Note: the PDK is modified. The flow below ran on IHP SG13G2 with a modified .lib file, in which the cells' delays, pin capacitances and power were randomly rescaled. The results are therefore not those of the original IHP SG13G2. The other PDK files (.lef, .gds, wire RC) are unchanged.

### src/rtl/fifo_wr_arbiter_if.sv
// Producer-side and FIFO-side handshake bundle for the FIFO write-port arbiter.
// The slave modport is the arbiter's view; master drives requests and the full flag.
interface fifo_wr_arbiter_if #(
  parameter int NUM_REQ = 4,
  parameter int WIDTH   = 128
);
  logic [NUM_REQ-1:0]       req_valid;
  logic [NUM_REQ-1:0]       req_last;
  logic [NUM_REQ*WIDTH-1:0] req_data;
  logic [NUM_REQ-1:0]       req_ready;
  logic                     fifo_full;
  logic                     fifo_wr;
  logic [WIDTH-1:0]         fifo_data;

  modport master (
    output req_valid, req_last, req_data, fifo_full,
    input  req_ready, fifo_wr, fifo_data
  );

  modport slave (
    input  req_valid, req_last, req_data, fifo_full,
    output req_ready, fifo_wr, fifo_data
  );
endinterface

### src/rtl/fifo_wr_arbiter.sv
// Round-robin arbiter sharing one synchronous FIFO write port among NUM_REQ
// producers; a grant lasts for a whole burst (last beat or MAX_BURST beats).
module fifo_wr_arbiter #(
  parameter int NUM_REQ   = 4,
  parameter int WIDTH     = 128,
  parameter int MAX_BURST = 16,
  parameter int ID_W      = $clog2(NUM_REQ)
) (
  input  logic            clk,
  input  logic            reset,
  fifo_wr_arbiter_if.slave bus,
  output logic [ID_W-1:0] grant_id,
  output logic            busy,
  output logic            burst_trunc
);

  localparam int CNT_W = $clog2(MAX_BURST + 1);
  localparam logic [CNT_W:0] MAX_CNT = (CNT_W + 1)'(MAX_BURST);

  typedef enum logic {
    IDLE,
    GRANT
  } state_t;

  state_t           state_reg;
  logic [ID_W-1:0]  rr_ptr_reg;
  logic [ID_W-1:0]  grant_reg;
  logic [CNT_W-1:0] beat_cnt_reg;
  logic             busy_reg;
  logic             trunc_reg;

  logic [NUM_REQ-1:0] rot_valid;
  logic [ID_W-1:0]    rot_idx [NUM_REQ];
  logic [WIDTH-1:0]   req_word [NUM_REQ];
  logic [NUM_REQ-1:0] ready_vec;

  logic            any_valid;
  logic [ID_W-1:0] winner;
  logic            granted_valid;
  logic            granted_last;
  logic            beat;
  logic            cnt_hit;
  logic            release_now;
  logic [ID_W-1:0] next_ptr;

  // Slot gi of the rotated view is requester (rr_ptr + gi) mod NUM_REQ.
  generate
    for (genvar gi = 0; gi < NUM_REQ; gi++) begin : g_req
      logic [ID_W:0] sum;
      assign sum            = {1'b0, rr_ptr_reg} + (ID_W + 1)'(gi);
      assign rot_idx[gi]    = (sum >= (ID_W + 1)'(NUM_REQ)) ? ID_W'(sum - (ID_W + 1)'(NUM_REQ))
                                                            : ID_W'(sum);
      assign rot_valid[gi]  = bus.req_valid[rot_idx[gi]];
      assign req_word[gi]   = bus.req_data[gi*WIDTH +: WIDTH];
      assign ready_vec[gi]  = (state_reg == GRANT) && (grant_reg == ID_W'(gi)) && !bus.fifo_full;
    end
  endgenerate

  // Scan from the highest offset down so the lowest offset from rr_ptr wins.
  always_comb begin
    any_valid = 1'b0;
    winner    = rr_ptr_reg;
    for (int i = NUM_REQ - 1; i >= 0; i--) begin
      if (rot_valid[i]) begin
        any_valid = 1'b1;
        winner    = rot_idx[i];
      end
    end
  end

  assign granted_valid = bus.req_valid[grant_reg];
  assign granted_last  = bus.req_last[grant_reg];
  assign beat          = (state_reg == GRANT) && granted_valid && !bus.fifo_full;
  assign cnt_hit       = (({1'b0, beat_cnt_reg} + 1'b1) == MAX_CNT);
  assign release_now   = beat && (granted_last || cnt_hit);
  assign next_ptr      = (grant_reg == ID_W'(NUM_REQ - 1)) ? '0 : grant_reg + 1'b1;

  assign bus.req_ready = ready_vec;
  assign bus.fifo_wr   = beat;
  assign bus.fifo_data = beat ? req_word[grant_reg] : '0;

  assign grant_id    = grant_reg;
  assign busy        = busy_reg;
  assign burst_trunc = trunc_reg;

  always_ff @(posedge clk) begin
    if (reset) begin
      state_reg    <= IDLE;
      rr_ptr_reg   <= '0;
      grant_reg    <= '0;
      beat_cnt_reg <= '0;
      busy_reg     <= 1'b0;
      trunc_reg    <= 1'b0;
    end else begin
      trunc_reg <= 1'b0;
      case (state_reg)
        IDLE: begin
          if (any_valid) begin
            grant_reg    <= winner;
            beat_cnt_reg <= '0;
            busy_reg     <= 1'b1;
            state_reg    <= GRANT;
          end
        end
        GRANT: begin
          if (beat) begin
            beat_cnt_reg <= beat_cnt_reg + 1'b1;
            if (release_now) begin
              state_reg  <= IDLE;
              busy_reg   <= 1'b0;
              rr_ptr_reg <= next_ptr;
              trunc_reg  <= !granted_last;
            end
          end
        end
        default: begin
          state_reg <= IDLE;
          busy_reg  <= 1'b0;
        end
      endcase
    end
  end

endmodule

### src/flat_wrapper.sv
// flat-port wrapper written by rule: the top's interface ports become plain ports
module fifo_wr_arbiter_flat 
#(
  parameter int NUM_REQ   = 4,
  parameter int WIDTH     = 128,
  parameter int MAX_BURST = 16,
  parameter int ID_W      = $clog2(NUM_REQ)
)
  (clk, reset, grant_id, busy, burst_trunc, bus_req_valid, bus_req_last, bus_req_data, bus_fifo_full, bus_req_ready, bus_fifo_wr, bus_fifo_data);
  fifo_wr_arbiter_if #(.NUM_REQ(NUM_REQ), .WIDTH(WIDTH)) bus_i ();
  input  logic clk;
  input  logic reset;
  output logic [ID_W-1:0] grant_id;
  output logic busy;
  output logic burst_trunc;
  input wire logic [$bits(bus_i.req_valid)-1:0] bus_req_valid;
  input wire logic [$bits(bus_i.req_last)-1:0] bus_req_last;
  input wire logic [$bits(bus_i.req_data)-1:0] bus_req_data;
  input wire logic [$bits(bus_i.fifo_full)-1:0] bus_fifo_full;
  output wire logic [$bits(bus_i.req_ready)-1:0] bus_req_ready;
  output wire logic [$bits(bus_i.fifo_wr)-1:0] bus_fifo_wr;
  output wire logic [$bits(bus_i.fifo_data)-1:0] bus_fifo_data;
  assign bus_i.req_valid = bus_req_valid;
  assign bus_i.req_last = bus_req_last;
  assign bus_i.req_data = bus_req_data;
  assign bus_i.fifo_full = bus_fifo_full;
  assign bus_req_ready = bus_i.req_ready;
  assign bus_fifo_wr = bus_i.fifo_wr;
  assign bus_fifo_data = bus_i.fifo_data;
  fifo_wr_arbiter #(.NUM_REQ(NUM_REQ), .WIDTH(WIDTH), .MAX_BURST(MAX_BURST), .ID_W(ID_W)) u_core (.clk(clk), .reset(reset), .bus(bus_i), .grant_id(grant_id), .busy(busy), .burst_trunc(burst_trunc));
endmodule
### config.mk
export PLATFORM = ihp-sg13g2
export DESIGN_NAME = fifo_wr_arbiter_flat
export DESIGN_NICKNAME = d
export VERILOG_FILES = /design/src/rtl/fifo_wr_arbiter_if.sv /design/src/rtl/fifo_wr_arbiter.sv /design/src/flat_wrapper.sv
export SDC_FILE = /design/constraint.sdc
export NUM_CORES = 1
export LEC_CHECK = 0
export BUFFER_PORTS_ARGS = -buffer_cell sg13g2_buf_4
export CORE_AREA = 20 20 204 207
export CTS_BUF_LIST = sg13g2_buf_8
export CTS_CLUSTER_DIAMETER = 200
export DETAILED_ROUTE_END_ITERATION = 10
export DIE_AREA = 0 0 224 227
export LIB_FILES = /design/modified/sg13g2_stdcell_typ_1p20V_25C.lib
export SLEW_MARGIN = 20
export SYNTH_ARGS = -nofsm -noshare
export SYNTH_HDL_FRONTEND = slang
export SYNTH_SLANG_ARGS = --single-unit
### constraint.sdc
create_clock -name clk -period 2.4 [get_ports clk]
set_input_delay 0.12 -clock clk [delete_from_list [all_inputs] [get_ports clk]]
set_output_delay 0.12 -clock clk [all_outputs]
set_load 0.02 [all_outputs]
### ihp-sg13g2_excerpts/config.mk
# Excerpt of ihp-sg13g2/config.mk
# A value set with ?= is a default, which the design's own settings replace.
export DONT_USE_CELLS += \
sg13g2_lgcp_1 \
sg13g2_sighold \
sg13g2_slgcp_1 \
sg13g2_dfrbp_2
export IO_PLACER_V ?= Metal2
export IO_PLACER_H ?= Metal3
export MIN_ROUTING_LAYER    ?= Metal2
export MAX_ROUTING_LAYER    ?= Metal5
### ihp-sg13g2_excerpts/tech.lef
# Excerpt of ihp-sg13g2/lef/sg13g2_tech.lef
LAYER Metal1
  TYPE ROUTING ;
  DIRECTION HORIZONTAL ;
  PITCH 0.42 ;
  WIDTH 0.16 ;
END Metal1
LAYER Metal2
  TYPE ROUTING ;
  DIRECTION VERTICAL ;
  PITCH 0.48 ;
  WIDTH 0.20 ;
END Metal2
LAYER Metal3
  TYPE ROUTING ;
  DIRECTION HORIZONTAL ;
  PITCH 0.42 ;
  WIDTH 0.20 ;
END Metal3
LAYER Metal4
  TYPE ROUTING ;
  DIRECTION VERTICAL ;
  PITCH 0.48 ;
  WIDTH 0.20 ;
END Metal4
LAYER Metal5
  TYPE ROUTING ;
  DIRECTION HORIZONTAL ;
  PITCH 0.42 ;
  WIDTH 0.20 ;
END Metal5
# Excerpt of ihp-sg13g2/lef/sg13g2_stdcell.lef
SITE CoreSite
  CLASS CORE ;
  SIZE 0.48 BY 3.78 ;
END CoreSite
### ihp-sg13g2_excerpts/setRC.tcl
# Excerpt of ihp-sg13g2/setRC.tcl
# Resistance in kohm and capacitance in pF, per um of wire. Final timing uses extracted values instead.
set_layer_rc -layer Metal2 -resistance 2.53519E-03 -capacitance 1.69121E-04
set_layer_rc -layer Metal3 -resistance 1.54329E-03 -capacitance 1.82832E-04
set_layer_rc -layer Metal4 -resistance 6.31424E-04 -capacitance 1.66454E-04
set_layer_rc -layer Metal5 -resistance 6.84051E-04 -capacitance 8.57431E-05
set_wire_rc -signal -resistance 2.07259E-03 -capacitance 1.73072E-04
set_wire_rc -clock -resistance 2.48603E-03 -capacitance 1.44812E-04
### ihp-sg13g2_excerpts/modified/cells.lib
/* modified .lib (not the original values) */
/* An excerpt, not the whole library; the values are the modified ones that the flow read. Cells:
   for some kinds of gate, the type with the most total area after synthesis of run 1. Some cells of
   the worst setup path after layout of run 1 are included. Delay tables are given for some arcs of
   that path, cut to the rows and columns near its slews and loads. Where several tables fit an
   arc's edges, the slowest sets its delay; tables that set no delay on this path are left out.
   Further tables are examples, with their first few index points only. Everything else is left out.
   */
/* /design/modified/sg13g2_stdcell_typ_1p20V_25C.lib (modified) */
library (sg13g2_stdcell_typ_1p20V_25C) {
  delay_model : table_lookup;
  capacitive_load_unit (1,pf);
  leakage_power_unit : "1pW";
  time_unit : "1ns";
  voltage_unit : "1V";
  input_threshold_pct_fall : 50;
  input_threshold_pct_rise : 50;
  nom_voltage : 1.2;
  output_threshold_pct_fall : 50;
  output_threshold_pct_rise : 50;
  slew_lower_threshold_pct_fall : 20;
  slew_lower_threshold_pct_rise : 20;
  slew_upper_threshold_pct_fall : 80;
  slew_upper_threshold_pct_rise : 80;
  power_lut_template (POWER_7x7ds1) {
    variable_1 : input_transition_time;
    variable_2 : total_output_net_capacitance;
  }
  lu_table_template (TIMING_DELAY_7x7ds1) {
    variable_1 : input_net_transition;
    variable_2 : total_output_net_capacitance;
  }
  power_lut_template (passive_POWER_7x1ds1) {
    variable_1 : input_transition_time;
  }
  cell (sg13g2_a21oi_1) {
    area : 9.072;
    cell_leakage_power : 201.48;
    pin (Y) {
      direction : "output";
      function : "!((A1*A2)+B1)";
      timing () {
        related_pin : "A1";
        timing_sense : negative_unate;
        timing_type : combinational;
        cell_rise (TIMING_DELAY_7x7ds1) {
          index_1 ("0.0186, 0.0966, 0.174");
          index_2 ("0.001, 0.0234");
          values ( \
            "0.0938204, 0.357406", \
            "0.145296, 0.422324", \
            "0.173473, 0.476904" \
          );
        }
      }
    }
    pin (A1) {
      direction : "input";
      capacitance : 0.00262211;
    }
    pin (A2) {
      direction : "input";
      capacitance : 0.00265306;
    }
    pin (B1) {
      direction : "input";
      capacitance : 0.00250411;
    }
  }
  cell (sg13g2_and2_1) {
    area : 9.072;
    cell_leakage_power : 149.995;
    pin (X) {
      direction : "output";
      function : "(A*B)";
      timing () {
        related_pin : "A";
        timing_sense : positive_unate;
        timing_type : combinational;
        cell_rise (TIMING_DELAY_7x7ds1) {
          index_1 ("0.0966, 0.174");
          index_2 ("0.001, 0.0234");
          values ( \
            "0.138867, 0.237225", \
            "0.168652, 0.268175" \
          );
        }
      }
      internal_power () {
        related_pin : "B";
        rise_power (POWER_7x7ds1) {
          index_1 ("0.0186, 0.0966, 0.174");
          index_2 ("0.001, 0.0234");
          values ( \
            "0.00882037, 0.00927466", \
            "0.00854209, 0.00894876", \
            "0.0084914, 0.00883039" \
          );
        }
      }
    }
    pin (A) {
      direction : "input";
      capacitance : 0.00213575;
    }
    pin (B) {
      direction : "input";
      capacitance : 0.00213034;
    }
  }
  cell (sg13g2_buf_1) {
    area : 7.2576;
    pin (X) {
      direction : "output";
      function : "A";
      timing () {
        related_pin : "A";
        timing_sense : positive_unate;
        timing_type : combinational;
        cell_rise (TIMING_DELAY_7x7ds1) {
          index_1 ("0.0186, 0.0966");
          index_2 ("0.001, 0.0234");
          values ( \
            "0.0854855, 0.198342", \
            "0.142716, 0.256672" \
          );
        }
      }
    }
    pin (A) {
      direction : "input";
      capacitance : 0.00194652;
    }
  }
  cell (sg13g2_buf_2) {
    area : 9.072;
    cell_leakage_power : 275.948;
    pin (X) {
      direction : "output";
      function : "A";
    }
    pin (A) {
      direction : "input";
      capacitance : 0.00225256;
    }
  }
  cell (sg13g2_buf_4) {
    area : 14.5152;
    pin (X) {
      direction : "output";
      function : "A";
      timing () {
        related_pin : "A";
        timing_sense : positive_unate;
        timing_type : combinational;
        cell_rise (TIMING_DELAY_7x7ds1) {
          index_1 ("0.0186, 0.0966, 0.174, 0.3294");
          index_2 ("0.001, 0.0936, 0.156");
          values ( \
            "0.121884, 0.251932, 0.32765", \
            "0.193607, 0.325689, 0.401013", \
            "0.244359, 0.380694, 0.455728", \
            "0.319948, 0.465513, 0.538647" \
          );
        }
      }
    }
    pin (A) {
      direction : "input";
      capacitance : 0.00318385;
    }
  }
  cell (sg13g2_dfrbpq_1) {
    area : 48.9888;
    cell_leakage_power : 1056.77;
    pin (Q) {
      direction : "output";
      function : "IQ";
      timing () {
        related_pin : "CLK";
        timing_sense : non_unate;
        timing_type : rising_edge;
        cell_fall (TIMING_DELAY_7x7ds1) {
          index_1 ("0.0186, 0.0966, 0.174");
          index_2 ("0.001, 0.0234, 0.039");
          values ( \
            "0.182056, 0.246759, 0.287603", \
            "0.226435, 0.291287, 0.332292", \
            "0.256269, 0.321086, 0.362046" \
          );
        }
      }
    }
    pin (CLK) {
      direction : "input";
      capacitance : 0.0034344;
      internal_power () {
        rise_power (passive_POWER_7x1ds1) {
          index_1 ("0.0186, 0.0966");
          values ( \
            "0.00651761, 0.00628969" \
          );
        }
      }
    }
    pin (D) {
      direction : "input";
      capacitance : 0.00176033;
    }
    pin (RESET_B) {
      direction : "input";
      capacitance : 0.00630746;
    }
    ff (IQ,IQN) {
      clear : "RESET_B'";
      clocked_on : "CLK";
      next_state : "D";
    }
  }
  cell (sg13g2_inv_1) {
    area : 5.4432;
    cell_leakage_power : 68.0435;
    pin (Y) {
      direction : "output";
      function : "!(A)";
    }
    pin (A) {
      direction : "input";
      capacitance : 0.0031542;
    }
  }
  cell (sg13g2_inv_8) {
    area : 18.144;
    pin (Y) {
      direction : "output";
      function : "!(A)";
      timing () {
        related_pin : "A";
        timing_sense : negative_unate;
        timing_type : combinational;
        cell_rise (TIMING_DELAY_7x7ds1) {
          index_1 ("0.174, 0.3294, 0.6408");
          index_2 ("0.001, 0.1872");
          values ( \
            "0.0684482, 0.30044", \
            "0.0825218, 0.397209", \
            "0.0978298, 0.537494" \
          );
        }
      }
    }
    pin (A) {
      direction : "input";
      capacitance : 0.0246958;
    }
  }
  cell (sg13g2_mux4_1) {
    area : 38.1024;
    cell_leakage_power : 1041.54;
    pin (X) {
      direction : "output";
      function : "(A0*(!S0*!S1))+(A1*(S0*!S1))+(A2*(!S0*S1))+(A3*(S0*S1))";
      timing () {
        related_pin : "S0";
        timing_sense : negative_unate;
        timing_type : combinational;
        when : "(A2 * !A3 * S1)";
        cell_rise (TIMING_DELAY_7x7ds1) {
          index_1 ("0.0186, 0.0966, 0.174");
          index_2 ("0.001, 0.0234");
          values ( \
            "0.339253, 0.494856", \
            "0.411244, 0.567476", \
            "0.459797, 0.615232" \
          );
        }
      }
      internal_power () {
        related_pin : "S1";
        rise_power (POWER_7x7ds1) {
          index_1 ("0.0186, 0.0966, 0.174");
          index_2 ("0.001, 0.0234, 0.039");
          values ( \
            "0.00475934, 0.00495083, 0.00498008", \
            "0.00494712, 0.00517905, 0.00519428", \
            "0.00512116, 0.00529659, 0.00534267" \
          );
        }
      }
    }
    pin (A0) {
      direction : "input";
      capacitance : 0.00272675;
    }
    pin (A1) {
      direction : "input";
      capacitance : 0.00270455;
    }
    pin (A2) {
      direction : "input";
      capacitance : 0.00272543;
    }
    pin (A3) {
      direction : "input";
      capacitance : 0.00278595;
    }
    pin (S0) {
      direction : "input";
      capacitance : 0.0080838;
    }
    pin (S1) {
      direction : "input";
      capacitance : 0.00491769;
    }
  }
  cell (sg13g2_nand2_1) {
    area : 7.2576;
    cell_leakage_power : 104.807;
    pin (Y) {
      direction : "output";
      function : "!(A*B)";
    }
    pin (A) {
      direction : "input";
      capacitance : 0.00320338;
    }
    pin (B) {
      direction : "input";
      capacitance : 0.00330571;
    }
  }
  cell (sg13g2_nand2_2) {
    area : 10.8864;
    pin (Y) {
      direction : "output";
      function : "!(A*B)";
      timing () {
        related_pin : "A";
        timing_sense : negative_unate;
        timing_type : combinational;
        cell_fall (TIMING_DELAY_7x7ds1) {
          index_1 ("0.0966, 0.174");
          index_2 ("0.001, 0.0468");
          values ( \
            "0.0885688, 0.309191", \
            "0.110036, 0.374634" \
          );
        }
      }
    }
    pin (A) {
      direction : "input";
      capacitance : 0.0062067;
    }
    pin (B) {
      direction : "input";
      capacitance : 0.00634157;
    }
  }
  cell (sg13g2_nor2_1) {
    area : 7.2576;
    cell_leakage_power : 100.337;
    pin (Y) {
      direction : "output";
      function : "!(A+B)";
      timing () {
        related_pin : "A";
        timing_sense : negative_unate;
        timing_type : combinational;
        cell_rise (TIMING_DELAY_7x7ds1) {
          index_1 ("0.0186, 0.0966, 0.174");
          index_2 ("0.001, 0.0234");
          values ( \
            "0.0599855, 0.247271", \
            "0.0938232, 0.291777", \
            "0.112209, 0.33061" \
          );
        }
      }
    }
    pin (A) {
      direction : "input";
      capacitance : 0.0031319;
    }
    pin (B) {
      direction : "input";
      capacitance : 0.00300663;
    }
  }
  cell (sg13g2_o21ai_1) {
    area : 9.072;
    cell_leakage_power : 150.702;
    pin (Y) {
      direction : "output";
      function : "!((A1+A2)*B1)";
      timing () {
        related_pin : "A1";
        timing_sense : negative_unate;
        timing_type : combinational;
        cell_rise (TIMING_DELAY_7x7ds1) {
          index_1 ("0.0186, 0.0966");
          index_2 ("0.001, 0.0234, 0.039");
          values ( \
            "0.0721888, 0.241517, 0.357463", \
            "0.102976, 0.276515, 0.392766" \
          );
        }
      }
    }
    pin (A1) {
      direction : "input";
      capacitance : 0.00357384;
    }
    pin (A2) {
      direction : "input";
      capacitance : 0.00354104;
    }
    pin (B1) {
      direction : "input";
      capacitance : 0.00340221;
    }
  }
  cell (sg13g2_or3_1) {
    area : 12.7008;
    cell_leakage_power : 202.392;
    pin (X) {
      direction : "output";
      function : "(A+B+C)";
      timing () {
        related_pin : "A";
        timing_sense : positive_unate;
        timing_type : combinational;
        cell_rise (TIMING_DELAY_7x7ds1) {
          index_1 ("0.0186, 0.0966, 0.174");
          index_2 ("0.001, 0.0234");
          values ( \
            "0.0677842, 0.138807", \
            "0.110714, 0.182151", \
            "0.139901, 0.212484" \
          );
        }
      }
    }
    pin (A) {
      direction : "input";
      capacitance : 0.00282771;
    }
    pin (B) {
      direction : "input";
      capacitance : 0.00275512;
    }
    pin (C) {
      direction : "input";
      capacitance : 0.00261936;
    }
  }
  cell (sg13g2_tiehi) {
    area : 7.2576;
    cell_leakage_power : 88.2605;
    pin (L_HI) {
      direction : "output";
      function : "1";
    }
  }
  cell (sg13g2_xnor2_1) {
    area : 14.5152;
    cell_leakage_power : 420.697;
    pin (Y) {
      direction : "output";
      function : "!(A^B)";
      timing () {
        related_pin : "A";
        timing_sense : non_unate;
        timing_type : combinational;
        cell_rise (TIMING_DELAY_7x7ds1) {
          index_1 ("0.0186, 0.0966, 0.174");
          index_2 ("0.001, 0.0234");
          values ( \
            "0.109336, 0.374694", \
            "0.164695, 0.439352", \
            "0.199085, 0.495198" \
          );
        }
      }
    }
    pin (A) {
      direction : "input";
      capacitance : 0.00640884;
    }
    pin (B) {
      direction : "input";
      capacitance : 0.00580067;
    }
  }
}
(results with the modified .lib)
# Word-level counts from Yosys, hierarchy flattened
# Index checks and enable logic that the tools add are counted.
# classes
addsub	10
n_lt_le_gt_ge	10
eq_ne	7
n_mux	40
bitwise_logic	4
n_reduce_logical	20
# ops
operator	count
$mux W128	3
$bmux W128 S2	1
$mux W2	9
$mux W1	16
$lt A2 B3 Y1 const B	5
$bmux W1 S2	6
$ge A3 B3 Y1 const B	4
$logic_and A1 B1 Y1	11
$mux W5	2
$pmux W5 S2	1
$sub A2 B1 Y2 const B	4
$add A2 B2 Y3 const B	2
$add A5 B1 Y6 const B	1
$eq A6 B5 Y1 const B	1
$reduce_and A3 Y1	2
$add A5 B1 Y5 const B	1
$eq A2 B2 Y1 const B	2
$ne A2 B2 Y1 const B	2
$pmux W1 S2	2
$reduce_and A2 Y1	2
$reduce_or A4 Y1	1
$add A2 B1 Y3 const B	1
$ge A2 B3 Y1 const B	1
$not A1 Y1	3
7 further kinds	8
# totals
regBits	12
inputBits	523
wordCells	97

# Longest topological paths before layout
# Gate-level depths: netlist of run 1.
# logic_depth
word_depth	11
ltp_mapped	8
mapped_depth_nobuf	6

# Least setup slack after synthesis of run 1
# Ideal clock, no wire load.
# synth_path
path_type	register to output
start	register u_core.grant_reg[1], in the netlist u_core.grant_id[1]
end	output bus_fifo_data[100]
t_arrival_ns	2.007
setup_slack_ns	0.273
stages_incl_launch_ff	7
cell_sequence	dfrbpq_1 buf_2 buf_4 buf_8 buf_2 mux4_1 and2_1
# synth_between
elab_chain_len	5
# synth_rtl
item	line	source
start: declaration	fifo_wr_arbiter.sv:27	logic [ID_W-1:0] grant_reg;
start signal: assignment	fifo_wr_arbiter.sv:99	grant_reg <= winner;
$not A2 Y3 (not written as such) or $bmux W1 S2 (tied branches)	fifo_wr_arbiter.sv:80, fifo_wr_arbiter.sv:71	
$bmux W128 S2 or $mux W1 (tied branches)	fifo_wr_arbiter.sv:80, fifo_wr_arbiter.sv:71	
$mux W128 (not written as such) or $logic_and A1 B1 Y1 (tied branches) (2 in a row)	fifo_wr_arbiter.sv:80, fifo_wr_arbiter.sv:73	
$mux W128 (*)	fifo_wr_arbiter.sv:80	assign bus.fifo_data = beat ? req_word[grant_reg] : '0;
end: declaration	flat_wrapper.sv:22	output wire logic [$bits(bus_i.fifo_data)-1:0] bus_fifo_data;
# Every way passes the cells marked *; elsewhere a longest branch is shown, timed or not. The select of a mux whose other input is x is not followed.

# Final worst setup path of run 1
# layout_path
start	register u_core.grant_reg[0], in the netlist u_core.grant_id[0]
end	output bus_fifo_data[96]
# Same word-level chain as after synthesis.

# The excerpt's cells in the synthesized netlist of run 1
# synth_cells_by_type
cell	count	total_area_um2
mux4_1	130	4953.3
and2_1	131	1188.4
dfrbpq_1	12	587.9
buf_2	29	263.1
buf_1	19	137.9
nor2_1	13	94.3
a21oi_1	9	81.6
nand2_1	7	50.8
buf_4	3	43.5
o21ai_1	4	36.3
inv_1	6	32.7
or3_1	2	25.4
xnor2_1	1	14.5
nand2_2	1	10.9
tiehi	1	7.3
types not in the excerpt (13)	30	370.1
total	398	7898.1

# Worst setup path after layout of run 1, arc by arc
# Loads are pin plus wire capacitance. Wire resistance can move a delay away from a plain table lookup.
# layout_launch
path_type	register to output
launch_clk_at_ns	0.2286
# layout_arcs
cell	arc	edges	wire_delay_in_ns	input_transition_ns	output_load_pF	arc_delay_ns
dfrbpq_1	CLK to Q	rise to fall	0.0000	0.0495	0.0110	0.2286
mux4_1	S0 to X	fall to rise	0.0001	0.0500	0.0104	0.4335
nand2_2	A to Y	rise to fall	0.0002	0.1190	0.0286	0.2352
inv_8	A to Y	fall to rise	0.0003	0.1999	0.0600	0.1479
buf_4	A to X	rise to rise	0.0007	0.1223	0.0295	0.2513
buf_1	A to X	rise to rise	0.0007	0.0830	0.0211	0.2346
and2_1	A to X	rise to rise	0.0003	0.1610	0.0075	0.1926
buf_4	A to X	rise to rise	0.0001	0.0656	0.0242	0.1978
# layout_capture
t_arrival_ns	2.1529
t_required_ns	2.2800
setup_slack_ns	0.1271

(results with the modified .lib)
==> reports/metrics.yaml, run 1 <==
setup_path:
  cp.arrival_ns: 2.15
  end_kind: "output pin"
  startpoint_type: "flop"
  worst-setup-path-type: "reg -> out"
  required_ns: 2.28
  critPathMaxFanout: 7
clock_tree:
  cts_made_buffers: 3
  cts.htree.levels: 1
  clock_sinks: 12
  cts_root_buf: "buf_8"
  clk_pin_slew_ns: 0.05
  cts_tree: "done"
  clockBufferDepth: 2
  insertion_delay_ns: 0.23
power_and_ir_drop:
  sw_frac_of_total_pct: 33.4
  p_int_uw: 814
  pwr_density_cell_mw_per_mm2: 68.0
  leakagePower_nw: 1810
  irDropWorstVdd_uv: 1030
  comb_power_share_pct: 76.4
  power.switching_uw: 409
  p_seq_share_pct: 13.7
  pwr-share-clk_pct: 9.8
drt:
  num_vias: 6324
  wl_metal3_um: 24800
  antenna_left: 0
  drt_iter0_markers: 541
  wl_metal2_um: 27100
  metal4_length_um: 796
  finalWirelength_um: 52800
  wl_per_cell_um: 47.4
  first_pass_iters: 5
  drc: 0
  via_per_inst: 5.69
sta:
  skew_ns: 0.00210
  worstMarginPinSlew_ns: 0.649
  drv_fanout: 0
  setup_ws_ns: 0.127
  rsz0062_at_grt: "true"
  relSlewSlack_pct: 74.1
  fmax_mhz: 440
  hold_violations: 0
  slew_viol_final: 0
  post-route-period-util_pct: 94.7
  setup_violations: 0
  period_minus_slack_ns: 2.27
yosys:
  synth.top_cell.area_share_pct: 62.7
  synth_ff_type: "dfrbpq_1"
  synth_seq_area_share_pct: 7.44
  synthCells: 398
  ys_seq_elements: 12
  ys_warn_count: 1
  yosysMostFrequentCell: "and2_1"
  synth.area.top_cells: "mux4_1 63%, and2_1 15%, dfrbpq_1 7.4%"
  ys_types: 28
  synth_area_per_cell_sq_um: 19.8
  yosys-top-cells-count: "131 x and2_1, 130 x mux4_1, 29 x buf_2, 19 x buf_1, 13 x nor2_1"
  synth_area_leader_cell: "mux4_1"
  synthesis.area_sq_mm: 0.00790
placement:
  port-buffer-count: 659
  gp_congestion: 0.733
  dp_slack_ns: 0.0576
  dp_hpwl_um: 49900
  dp_cells: 1109
grt:
  track_usage_pct: 13.1
  antenna_found_initial: 0
  grt_pass1_vias: 6950
  overflow: 0
  grt_pass1_wl_um: 69500
  grt_max_degree: 9
finish:
  drive_gt1_share_pct: 65.3
  final_cells: 1112
  n_antenna_cell: 0
  areaGrowthSynthToFinish_pct: 128
  final_nets: 1637
  largest_register_ffs: 5
die:
  coreArea_sq_mm: 0.0334
  taps: 0
  io_pins: 660
  die_y_um: 227
  die_area_sq_mm: 0.0508
  die_x_um: 224
  num_rows: 48
  start_util_pct: 23.7
worst_hold_path:
  min_path_type: "in -> reg"
status:
  status: "completed"
flow_run:
  maxCapViolCount: 0
[cell type report]
cell class,count,area (sq um)
multi-input combinational,324,6750
sequential,12,590
inverter,7,50.8
tie,12,87.1
fill,1845,15300
clock buffer,3,70.8
timing repair buffer,754,10500
[final timing paths]
path	depth (start not counted)	endpoint	startpoint	slack (ns)
max	7	bus_fifo_data[96]	u_core.grant_id[0]	0.13
min	2	u_core.rr_ptr_reg[1]	reset	0.15
max reg2reg	6	u_core.rr_ptr_reg[0]	u_core.grant_id[0]	0.23
min reg2reg	2	u_core.burst_trunc	u_core.beat_cnt_reg[4]	0.45
[power by group through the flow]
stage / Clock, mW / Combinational [mW] / Sequential (mW)
finish: 0.120 / 0.936 / 0.168
global route: 0.129 / 0.994 / 0.169
CTS: 0.120 / 0.931 / 0.168
detailed placement: 0 / 0.924 / 0.170
global placement: 0 / 0.912 / 0.170
floorplan: 0 / 0.388 / 0.169
[routing by layer]
| layer | track usage (%) | share of wire (%) | up-vias |
|---|---|---|---|
| Metal1 | - | - | 3124 |
| Metal5 | 0.0474 | 0.11 | - |
| Metal4 | 0.0871 | 1.5 | 4 |
| Metal3 | 22.0 | 47 | 102 |
| Metal2 | 31.3 | 51 | 3094 |
[worst max-delay path, stage by stage (launching register included)]
cell      delay [ns]
dfrbpq_1        0.23
mux4_1          0.43
nand2_2         0.24
inv_8           0.15
buf_4           0.25
buf_1           0.23
and2_1          0.19
buf_4           0.20
[cells in the final DEF, fill, tap and decap left out, types with 2 or more instances in the layout]
cell type  synthesis  final
and2_2             0      2
and2_1           131    129
buf_2             29     45
tiehi              1     12
buf_8              3      8
nand2_1            7      7
buf_1             19     37
or3_1              2      2
nor2_1            13     13
or2_1              2      2
dfrbpq_1          12     11
mux4_1           130    130
nor3_1             6      6
o21ai_1            4      4
mux2_1             3      3
nor2b_1            5      5
nand2b_1           2      2
inv_1              6      6
nor4_1             3      3
a21oi_1            9      9
buf_4              3    667
[cells by family (layout without fill, tap and decap cells)]
kind of cell | count (synthesis) | count (layout) | share of synthesized area, %
muxes | 133 | 133 | 63.4
and+or+nand+nor | 175 | 175 | 19.9
other | 1 | 12 | 0.0919
AOI/OAI and AO/OA | 15 | 15 | 1.86
buffers and inverters | 61 | 764 | 7.08
DFF | 12 | 12 | 7.44
xor gates and xnor gates | 1 | 1 | 0.184
[stage by stage]
| stage | hold WS, ns | area [sq um] | TNS (ns) | power (mW) | utilization (%) |
|---|---|---|---|---|---|
| floorplan | 0.202 | 7980 | 0 | 0.557 | - |
| global placement | 0.395 | 17800 | 0 | 1.08 | 53.3 |
| detailed placement | 0.400 | 17800 | 0 | 1.09 | 53.3 |
| CTS | 0.153 | 17900 | -0.494 | 1.22 | 53.7 |
| global route | 0.158 | 18000 | -0.00999 | 1.29 | 54.0 |
| finish | 0.151 | 18000 | 0 | 1.22 | 54.0 |
[what timing repair did]
item | 4_1_cts | 5_1_grt
hold buffers | 0 | 0
resized for setup | 26 | 22
gates cloned | 0 | 0
endpoints found under the setup margin | 99 | 115
setup buffers | 0 | 0
No activity file was read; power rests on OpenSTA's default activity.
==> run 2: changes to the inputs <==
==> constraint.sdc (replaced) <==
create_clock -name clk -period 2.6 [get_ports clk]
set_input_delay 0.13 -clock clk [delete_from_list [all_inputs] [get_ports clk]]
set_output_delay 0.13 -clock clk [all_outputs]
set_load 0.02 [all_outputs]
(results with the modified .lib)
==> run 2 against run 1 <==
  * Via count shrank 0.87%
  * Clock power shrank 8%
  * Non-clock buffer count shrank 7
  * Die area is the same
  * Sequential power shrank 7%
  * Core utilization shrank 0.47 points
  * Hold slack gained 0.011 ns
  * First-iteration DRC count shrank 30%
  * Routed wire length grew 0.59%
  * Power shrank 8.6%
  * Critical path depth shrank 1
==> reports/metrics.yaml, run 2 (synthesis results as in run 1) <==
status:
  status: "completed"
drt:
  num_vias: 6269  # -0.87%
  finalWirelength_um: 53100  # +0.59%
  first_pass_iters: 4  # -1
  wl_metal2_um: 27400  # +0.96%
  wl_metal3_um: 24700  # -0.35%
  drc: 0  # unchanged
  via_per_inst: 5.67  # -0.24%
  antenna_left: 0  # unchanged
  metal4_length_um: 982  # +23%
  wl_per_cell_um: 48.0  # +1.2%
  drt_iter0_markers: 381  # -30%
worst_hold_path:
  min_path_type: "in -> reg"
sta:
  worstMarginPinSlew_ns: 0.584  # -0.0652 ns
  timing.hold.ws_ns: 0.162  # +0.0111 ns
  fmax_mhz: 409
  post-route-period-util_pct: 94.0
  drv_fanout: 0  # unchanged
  period_minus_slack_ns: 2.44
  skew_ns: 0.00150  # -0.000598 ns
  setup_violations: 0  # unchanged
  rsz0062_at_grt: "true"
  hold_violations: 0  # unchanged
  setup_ws_ns: 0.157  # +0.0300 ns
  tns_ns: 0  # unchanged
  relSlewSlack_pct: 76.7  # +2.6 points
  slew_viol_final: 0  # unchanged
placement:
  dpl_cell_area_sq_mm: 0.0177  # -0.38%
  port-buffer-count: 659  # unchanged
  gp_congestion: 0.740  # +0.93%
  dp_slack_ns: 0.227  # +0.170 ns
  dp_cells: 1102  # -0.63%
  dp_hpwl_um: 50300  # +0.84%
clock_tree:
  insertion_delay_ns: 0.23  # about the same
  clk_pin_slew_ns: 0.05  # about the same
  cts_hold_buffers: 0  # unchanged
  clock_sinks: 12  # unchanged
  cts_root_buf: "buf_8"
  clockBufferDepth: 2  # unchanged
  cts.htree.levels: 1  # unchanged
  cts_made_buffers: 3  # unchanged
  postCtsSetupBuffers: 0  # unchanged
  cts_tree: "done"
grt:
  track_usage_pct: 13.2  # +0.051 points
  grt_pass1_wl_um: 69500  # about the same
  overflow: 0  # unchanged
  grt_pass1_vias: 6812  # -2.0%
  antenna_found_initial: 0  # unchanged
  grt_max_degree: 9  # unchanged
die:
  die_area_sq_mm: 0.0508  # unchanged
  io_pins: 660  # unchanged
  num_rows: 48  # unchanged
  die_y_um: 227  # unchanged
  die_x_um: 224  # unchanged
  coreArea_sq_mm: 0.0334  # unchanged
  taps: 0  # unchanged
  start_util_pct: 23.7  # unchanged
finish:
  drive_gt1_share_pct: 64.1  # -1.2 points
  n_antenna_cell: 0  # unchanged
  largest_register_ffs: 5  # unchanged
  most-common-layout-cells: "663 x buf_4, 131 x and2_1, 130 x mux4_1, 45 x buf_1, 37 x buf_2"
  design_area_sq_mm: 0.0179  # -0.87%
  areaGrowthSynthToFinish_pct: 126
  final_cells: 1105  # -0.63%
  final_common_cell: "buf_4"
  fillers: 1843  # -0.11%
  fin_util_pct: 53.6  # -0.47 points
  final_nets: 1630  # -0.43%
power_and_ir_drop:
  leakagePower_nw: 1820  # +0.68%
  power.total_mw: 1.12  # -8.6%
  irDropWorstVdd_uv: 1030  # -0.57%
  pwr_density_cell_mw_per_mm2: 62.7  # -7.8%
setup_path:
  worst-setup-path-type: "reg -> out"
  required_ns: 2.47  # +0.19 ns
  critPathMaxFanout: 6  # -1
  startpoint_type: "flop"
  cp.arrival_ns: 2.31  # +0.16 ns
  end_kind: "output pin"
flow_run:
  maxCapViolCount: 0  # unchanged
==> run 2: cell count changes in the layout (fill, tap and decap cells not counted), moves of 2 or more <==
cell and delta:
buf_1 +8, buf_2 -8, buf_4 -4, buf_8 -3, and2_1 +2, and2_2 -2
==> run 2: path summary, 6_finish.rpt <==
path,endpoint,startpoint,slack [ns],depth (start not counted)
worst max-delay path,bus_fifo_data[23],u_core.grant_id[0],0.16,6
worst min-delay path,u_core.beat_cnt_reg[4],reset,0.16,2
worst max register to register,u_core.rr_ptr_reg[0],u_core.grant_id[0],0.44,6
worst min register to register,u_core.beat_cnt_reg[1],u_core.beat_cnt_reg[1],0.46,2
==> run 2: layout make-up <==
type / count / area, sq um / share of cell area, %
multi-input combinational: 324 / 6740 / 37.7
clock buffer: 3 / 70.8 / 0.396
timing repair buffer: 747 / 10300 / 57.8
inverter: 7 / 43.5 / 0.244
tie: 12 / 87.1 / 0.487
sequential: 12 / 588 / 3.29
==> run 2: what timing repair did <==
action,in CTS,in global routing
gates resized for setup,2,27
setup endpoints to repair,5,109
gates cloned,0,0
==> run 2: routing by layer <==
metal	vias up	GRT usage (%)	share of wire [%]
Metal1	3115	-	-
Metal2	3047	31.7	52
Metal3	105	22.0	47
Metal4	2	0.0610	1.9
Metal5	-	0	0.011
==> run 2: report_power, final <==
part	internal (mW)	switching [mW]
registers	0.150	0.00552
logic	0.531	0.322
clock network	0.0628	0.0460
==> run 2: worst max-delay path: stages, from the launching register on <==
cell,delay (ns)
dfrbpq_1,0.30
buf_1,0.33
buf_1,0.39
buf_1,0.38
mux4_1,0.36
and2_1,0.17
buf_4,0.16
==> run 3: changes to the inputs <==
--- a/config.mk
+++ b/config.mk
@@ -5,14 +5,17 @@
 export SDC_FILE = /design/constraint.sdc
 export NUM_CORES = 1
 export LEC_CHECK = 0
-export BUFFER_PORTS_ARGS = -buffer_cell sg13g2_buf_4
-export CORE_AREA = 20 20 204 207
+export BUFFER_PORTS_ARGS = -buffer_cell sg13g2_buf_2
+export CELL_PAD_IN_SITES_DETAIL_PLACEMENT = 1
+export CELL_PAD_IN_SITES_GLOBAL_PLACEMENT = 1
+export CORE_ASPECT_RATIO = 1.5
+export CORE_MARGIN = 20
+export CORE_UTILIZATION = 24
 export CTS_BUF_LIST = sg13g2_buf_8
 export CTS_CLUSTER_DIAMETER = 200
 export DETAILED_ROUTE_END_ITERATION = 10
-export DIE_AREA = 0 0 224 227
 export LIB_FILES = /design/modified/sg13g2_stdcell_typ_1p20V_25C.lib
-export SLEW_MARGIN = 20
+export PLACE_DENSITY_LB_ADDON = 0.1
 export SYNTH_ARGS = -nofsm -noshare
 export SYNTH_HDL_FRONTEND = slang
 export SYNTH_SLANG_ARGS = --single-unit
(results with the modified .lib)
==> run 3 against run 2 <==
  * Power down 14%
  * Non-clock buffer count down 3
  * Register-to-register slack worse by 0.09 ns
  * Final cell count down 0.27%
  * Hold slack better by 0.040 ns
  * Design area down 20%
  * Clock skew about the same
  * Routed wire length down 3.5%
  * Via count down 1.7%
  * First-iteration DRC count down 8.7%
  * Core utilization down 9.5 points
==> reports/metrics.yaml, run 3 (synthesis results as in run 1) <==
sta:
  slew_viol_final: 0  # unchanged
  drv_fanout: 0  # unchanged
  hold_violations: 0  # unchanged
  rsz0062_at_grt: "true"
  period_minus_slack_ns: 2.47  # +0.0244 ns
  post-route-period-util_pct: 94.9  # +0.94 points
  relSlewSlack_pct: 82.1  # +5.4 points
  setup_ws_ns: 0.133  # -0.0244 ns
  worstMarginPinSlew_ns: 0.448  # -0.136 ns
  fmax_mhz: 405  # -0.99%
  skew_ns: 0.00148  # -0.0000183 ns
  setup_violations: 0  # unchanged
die:
  die_x_um: 188  # -16%
  num_rows: 58  # +21%
  io_pins: 660  # unchanged
  die_area_sq_mm: 0.0493  # -3.0%
  coreArea_sq_mm: 0.0324  # -2.8%
  die_y_um: 262  # +15%
  start_util_pct: 24.4  # +0.69 points
  taps: 0  # unchanged
grt:
  track_usage_pct: 13.1  # -0.11 points
  grt_max_degree: 9  # unchanged
  overflow: 0  # unchanged
  grt_pass1_wl_um: 67100  # -3.6%
  antenna_found_initial: 0  # unchanged
  grt_pass1_vias: 6630  # -2.7%
placement:
  dp_cells: 1097  # -0.45%
  gp_congestion: 0.720  # -2.7%
  dp_hpwl_um: 47900  # -4.7%
  dp_slack_ns: 0.0886  # -0.139 ns
  port-buffer-count: 659  # unchanged
clock_tree:
  cts_made_buffers: 3  # unchanged
  clk_pin_slew_ns: 0.05  # about the same
  clockBufferDepth: 2  # unchanged
  insertion_delay_ns: 0.23  # about the same
  cts_root_buf: "buf_8"
  cts.htree.levels: 1  # unchanged
  clock_sinks: 12  # unchanged
  cts_hold_buffers: 0  # unchanged
  cts_tree: "done"
power_and_ir_drop:
  irDropWorstVdd_uv: 3170  # +210%
  pwr_density_cell_mw_per_mm2: 67.4  # +7.5%
  leakagePower_nw: 1760  # -3.8%
finish:
  areaGrowthSynthToFinish_pct: 80.7
  regArea_sq_um: 588  # unchanged
  n_antenna_cell: 0  # unchanged
  multi_input_area_sq_mm: 0.00674  # unchanged
  final_cells: 1102  # -0.27%
  largest_register_ffs: 5  # unchanged
  final_common_cell: "buf_2"
  final_nets: 1627  # -0.18%
  most-common-layout-cells: "692 x buf_2, 131 x and2_1, 130 x mux4_1, 43 x buf_1, 13 x nor2_1"
  drive_gt1_share_pct: 64.2  # +0.084 points
  fillers: 2407  # +31%
setup_path:
  crit_top_cell: "buf_2"
  cp_top_family: "buffers and inverters"
  startpoint_type: "flop"
  cp.arrival_ns: 2.34  # +0.03 ns
  crit_chain: "buf_2 -> buf_1 -> mux4_1 -> and2_1 -> buf_2"
  end_kind: "output pin"
  crit_buf_inv: 3  # -1
  required_ns: 2.47  # about the same
  slowest_delay_ns: 0.65  # +0.26 ns
  critPathMaxFanout: 8  # +2
  slowest_stage: "mux4_1"
  ff2ff_setup_slack_ns: 0.35  # -0.09 ns
  worst-setup-path-type: "reg -> out"
drt:
  wl_metal2_um: 26400  # -3.4%
  wl_metal3_um: 23800  # -3.8%
  drc: 0  # unchanged
  via_per_inst: 5.59  # -1.4%
  antenna_left: 0  # unchanged
  finalWirelength_um: 51200  # -3.5%
  wl_per_cell_um: 46.5  # -3.2%
  drt_iter0_markers: 348  # -8.7%
  highest_layer: "Metal4"
  first_pass_iters: 4  # unchanged
  metal4_length_um: 1010  # +3.3%
  num_vias: 6165  # -1.7%
worst_hold_path:
  min_path_type: "in -> reg"
flow_run:
  maxCapViolCount: 0  # unchanged
status:
  status: "completed"
-- run 3: changes by cell type in the layout (fill, tap and decap cells not counted) --
cell,delta
buf_4,-656
buf_1,-2
buf_2,+655
-- run 3: power breakdown --
part           switching (mW)  total (mW)  internal (mW)
registers             0.00484       0.155          0.150
clock network          0.0484       0.113         0.0628
logic                   0.312       0.694          0.382
-- run 3: path summary, 6_finish.rpt --
path / startpoint / to / cells after the start
worst min register to register: u_core.beat_cnt_reg[4] / u_core.burst_trunc / 2
worst max-delay path: u_core.grant_id[1] / bus_fifo_data[96] / 5
worst max register to register: u_core.grant_id[0] / u_core.rr_ptr_reg[1] / 7
worst min-delay path: reset / u_core.beat_cnt_reg[4] / 2
-- run 3: layout make-up --
| type | instances | area share [%] |
|---|---|---|
| timing repair buffer | 744 | 47.2 |
| clock buffer | 3 | 0.496 |
| tie | 12 | 0.610 |
| multi-input combinational | 324 | 47.3 |
| inverter | 7 | 0.305 |
| sequential | 12 | 4.12 |
-- run 3: per-layer routing --
layer / global-route usage, % / vias to the layer above
Metal5: 0 / -
Metal4: 0.273 / 0
Metal3: 21.5 / 79
Metal2: 31.5 / 2972
Metal1: - / 3114
-- run 3: worst register-to-register path: cells and delay by family (launching register included) --
kind | cells | stage delay (ns)
buffers and inverters | 3 | 0.74
muxes | 2 | 0.71
AOI/OAI and AO/OA | 1 | 0.25
DFF | 1 | 0.32
and+or+nand+nor | 1 | 0.09
-- run 3: what timing repair did --
action                                  in CTS  in global routing
setup buffers                                0                  2
endpoints found under the setup margin      78                107
hold endpoints to repair                     0                  0
resized for setup                           19                 21
-- run 3: metrics by stage --
stage,util [%],power [mW],hold WS [ns],area (sq um),setup TNS (ns)
6_report,44.0,0.962,0.202,14300,0
5_1_grt,44.0,1.02,0.226,14300,-1.55
4_1_cts,43.8,0.961,0.213,14200,0
3_5_place_dp,43.4,0.846,0.459,14100,0
3_3_place_gp,43.4,0.831,0.457,14100,0
2_1_floorplan,-,0.514,0.212,7980,0
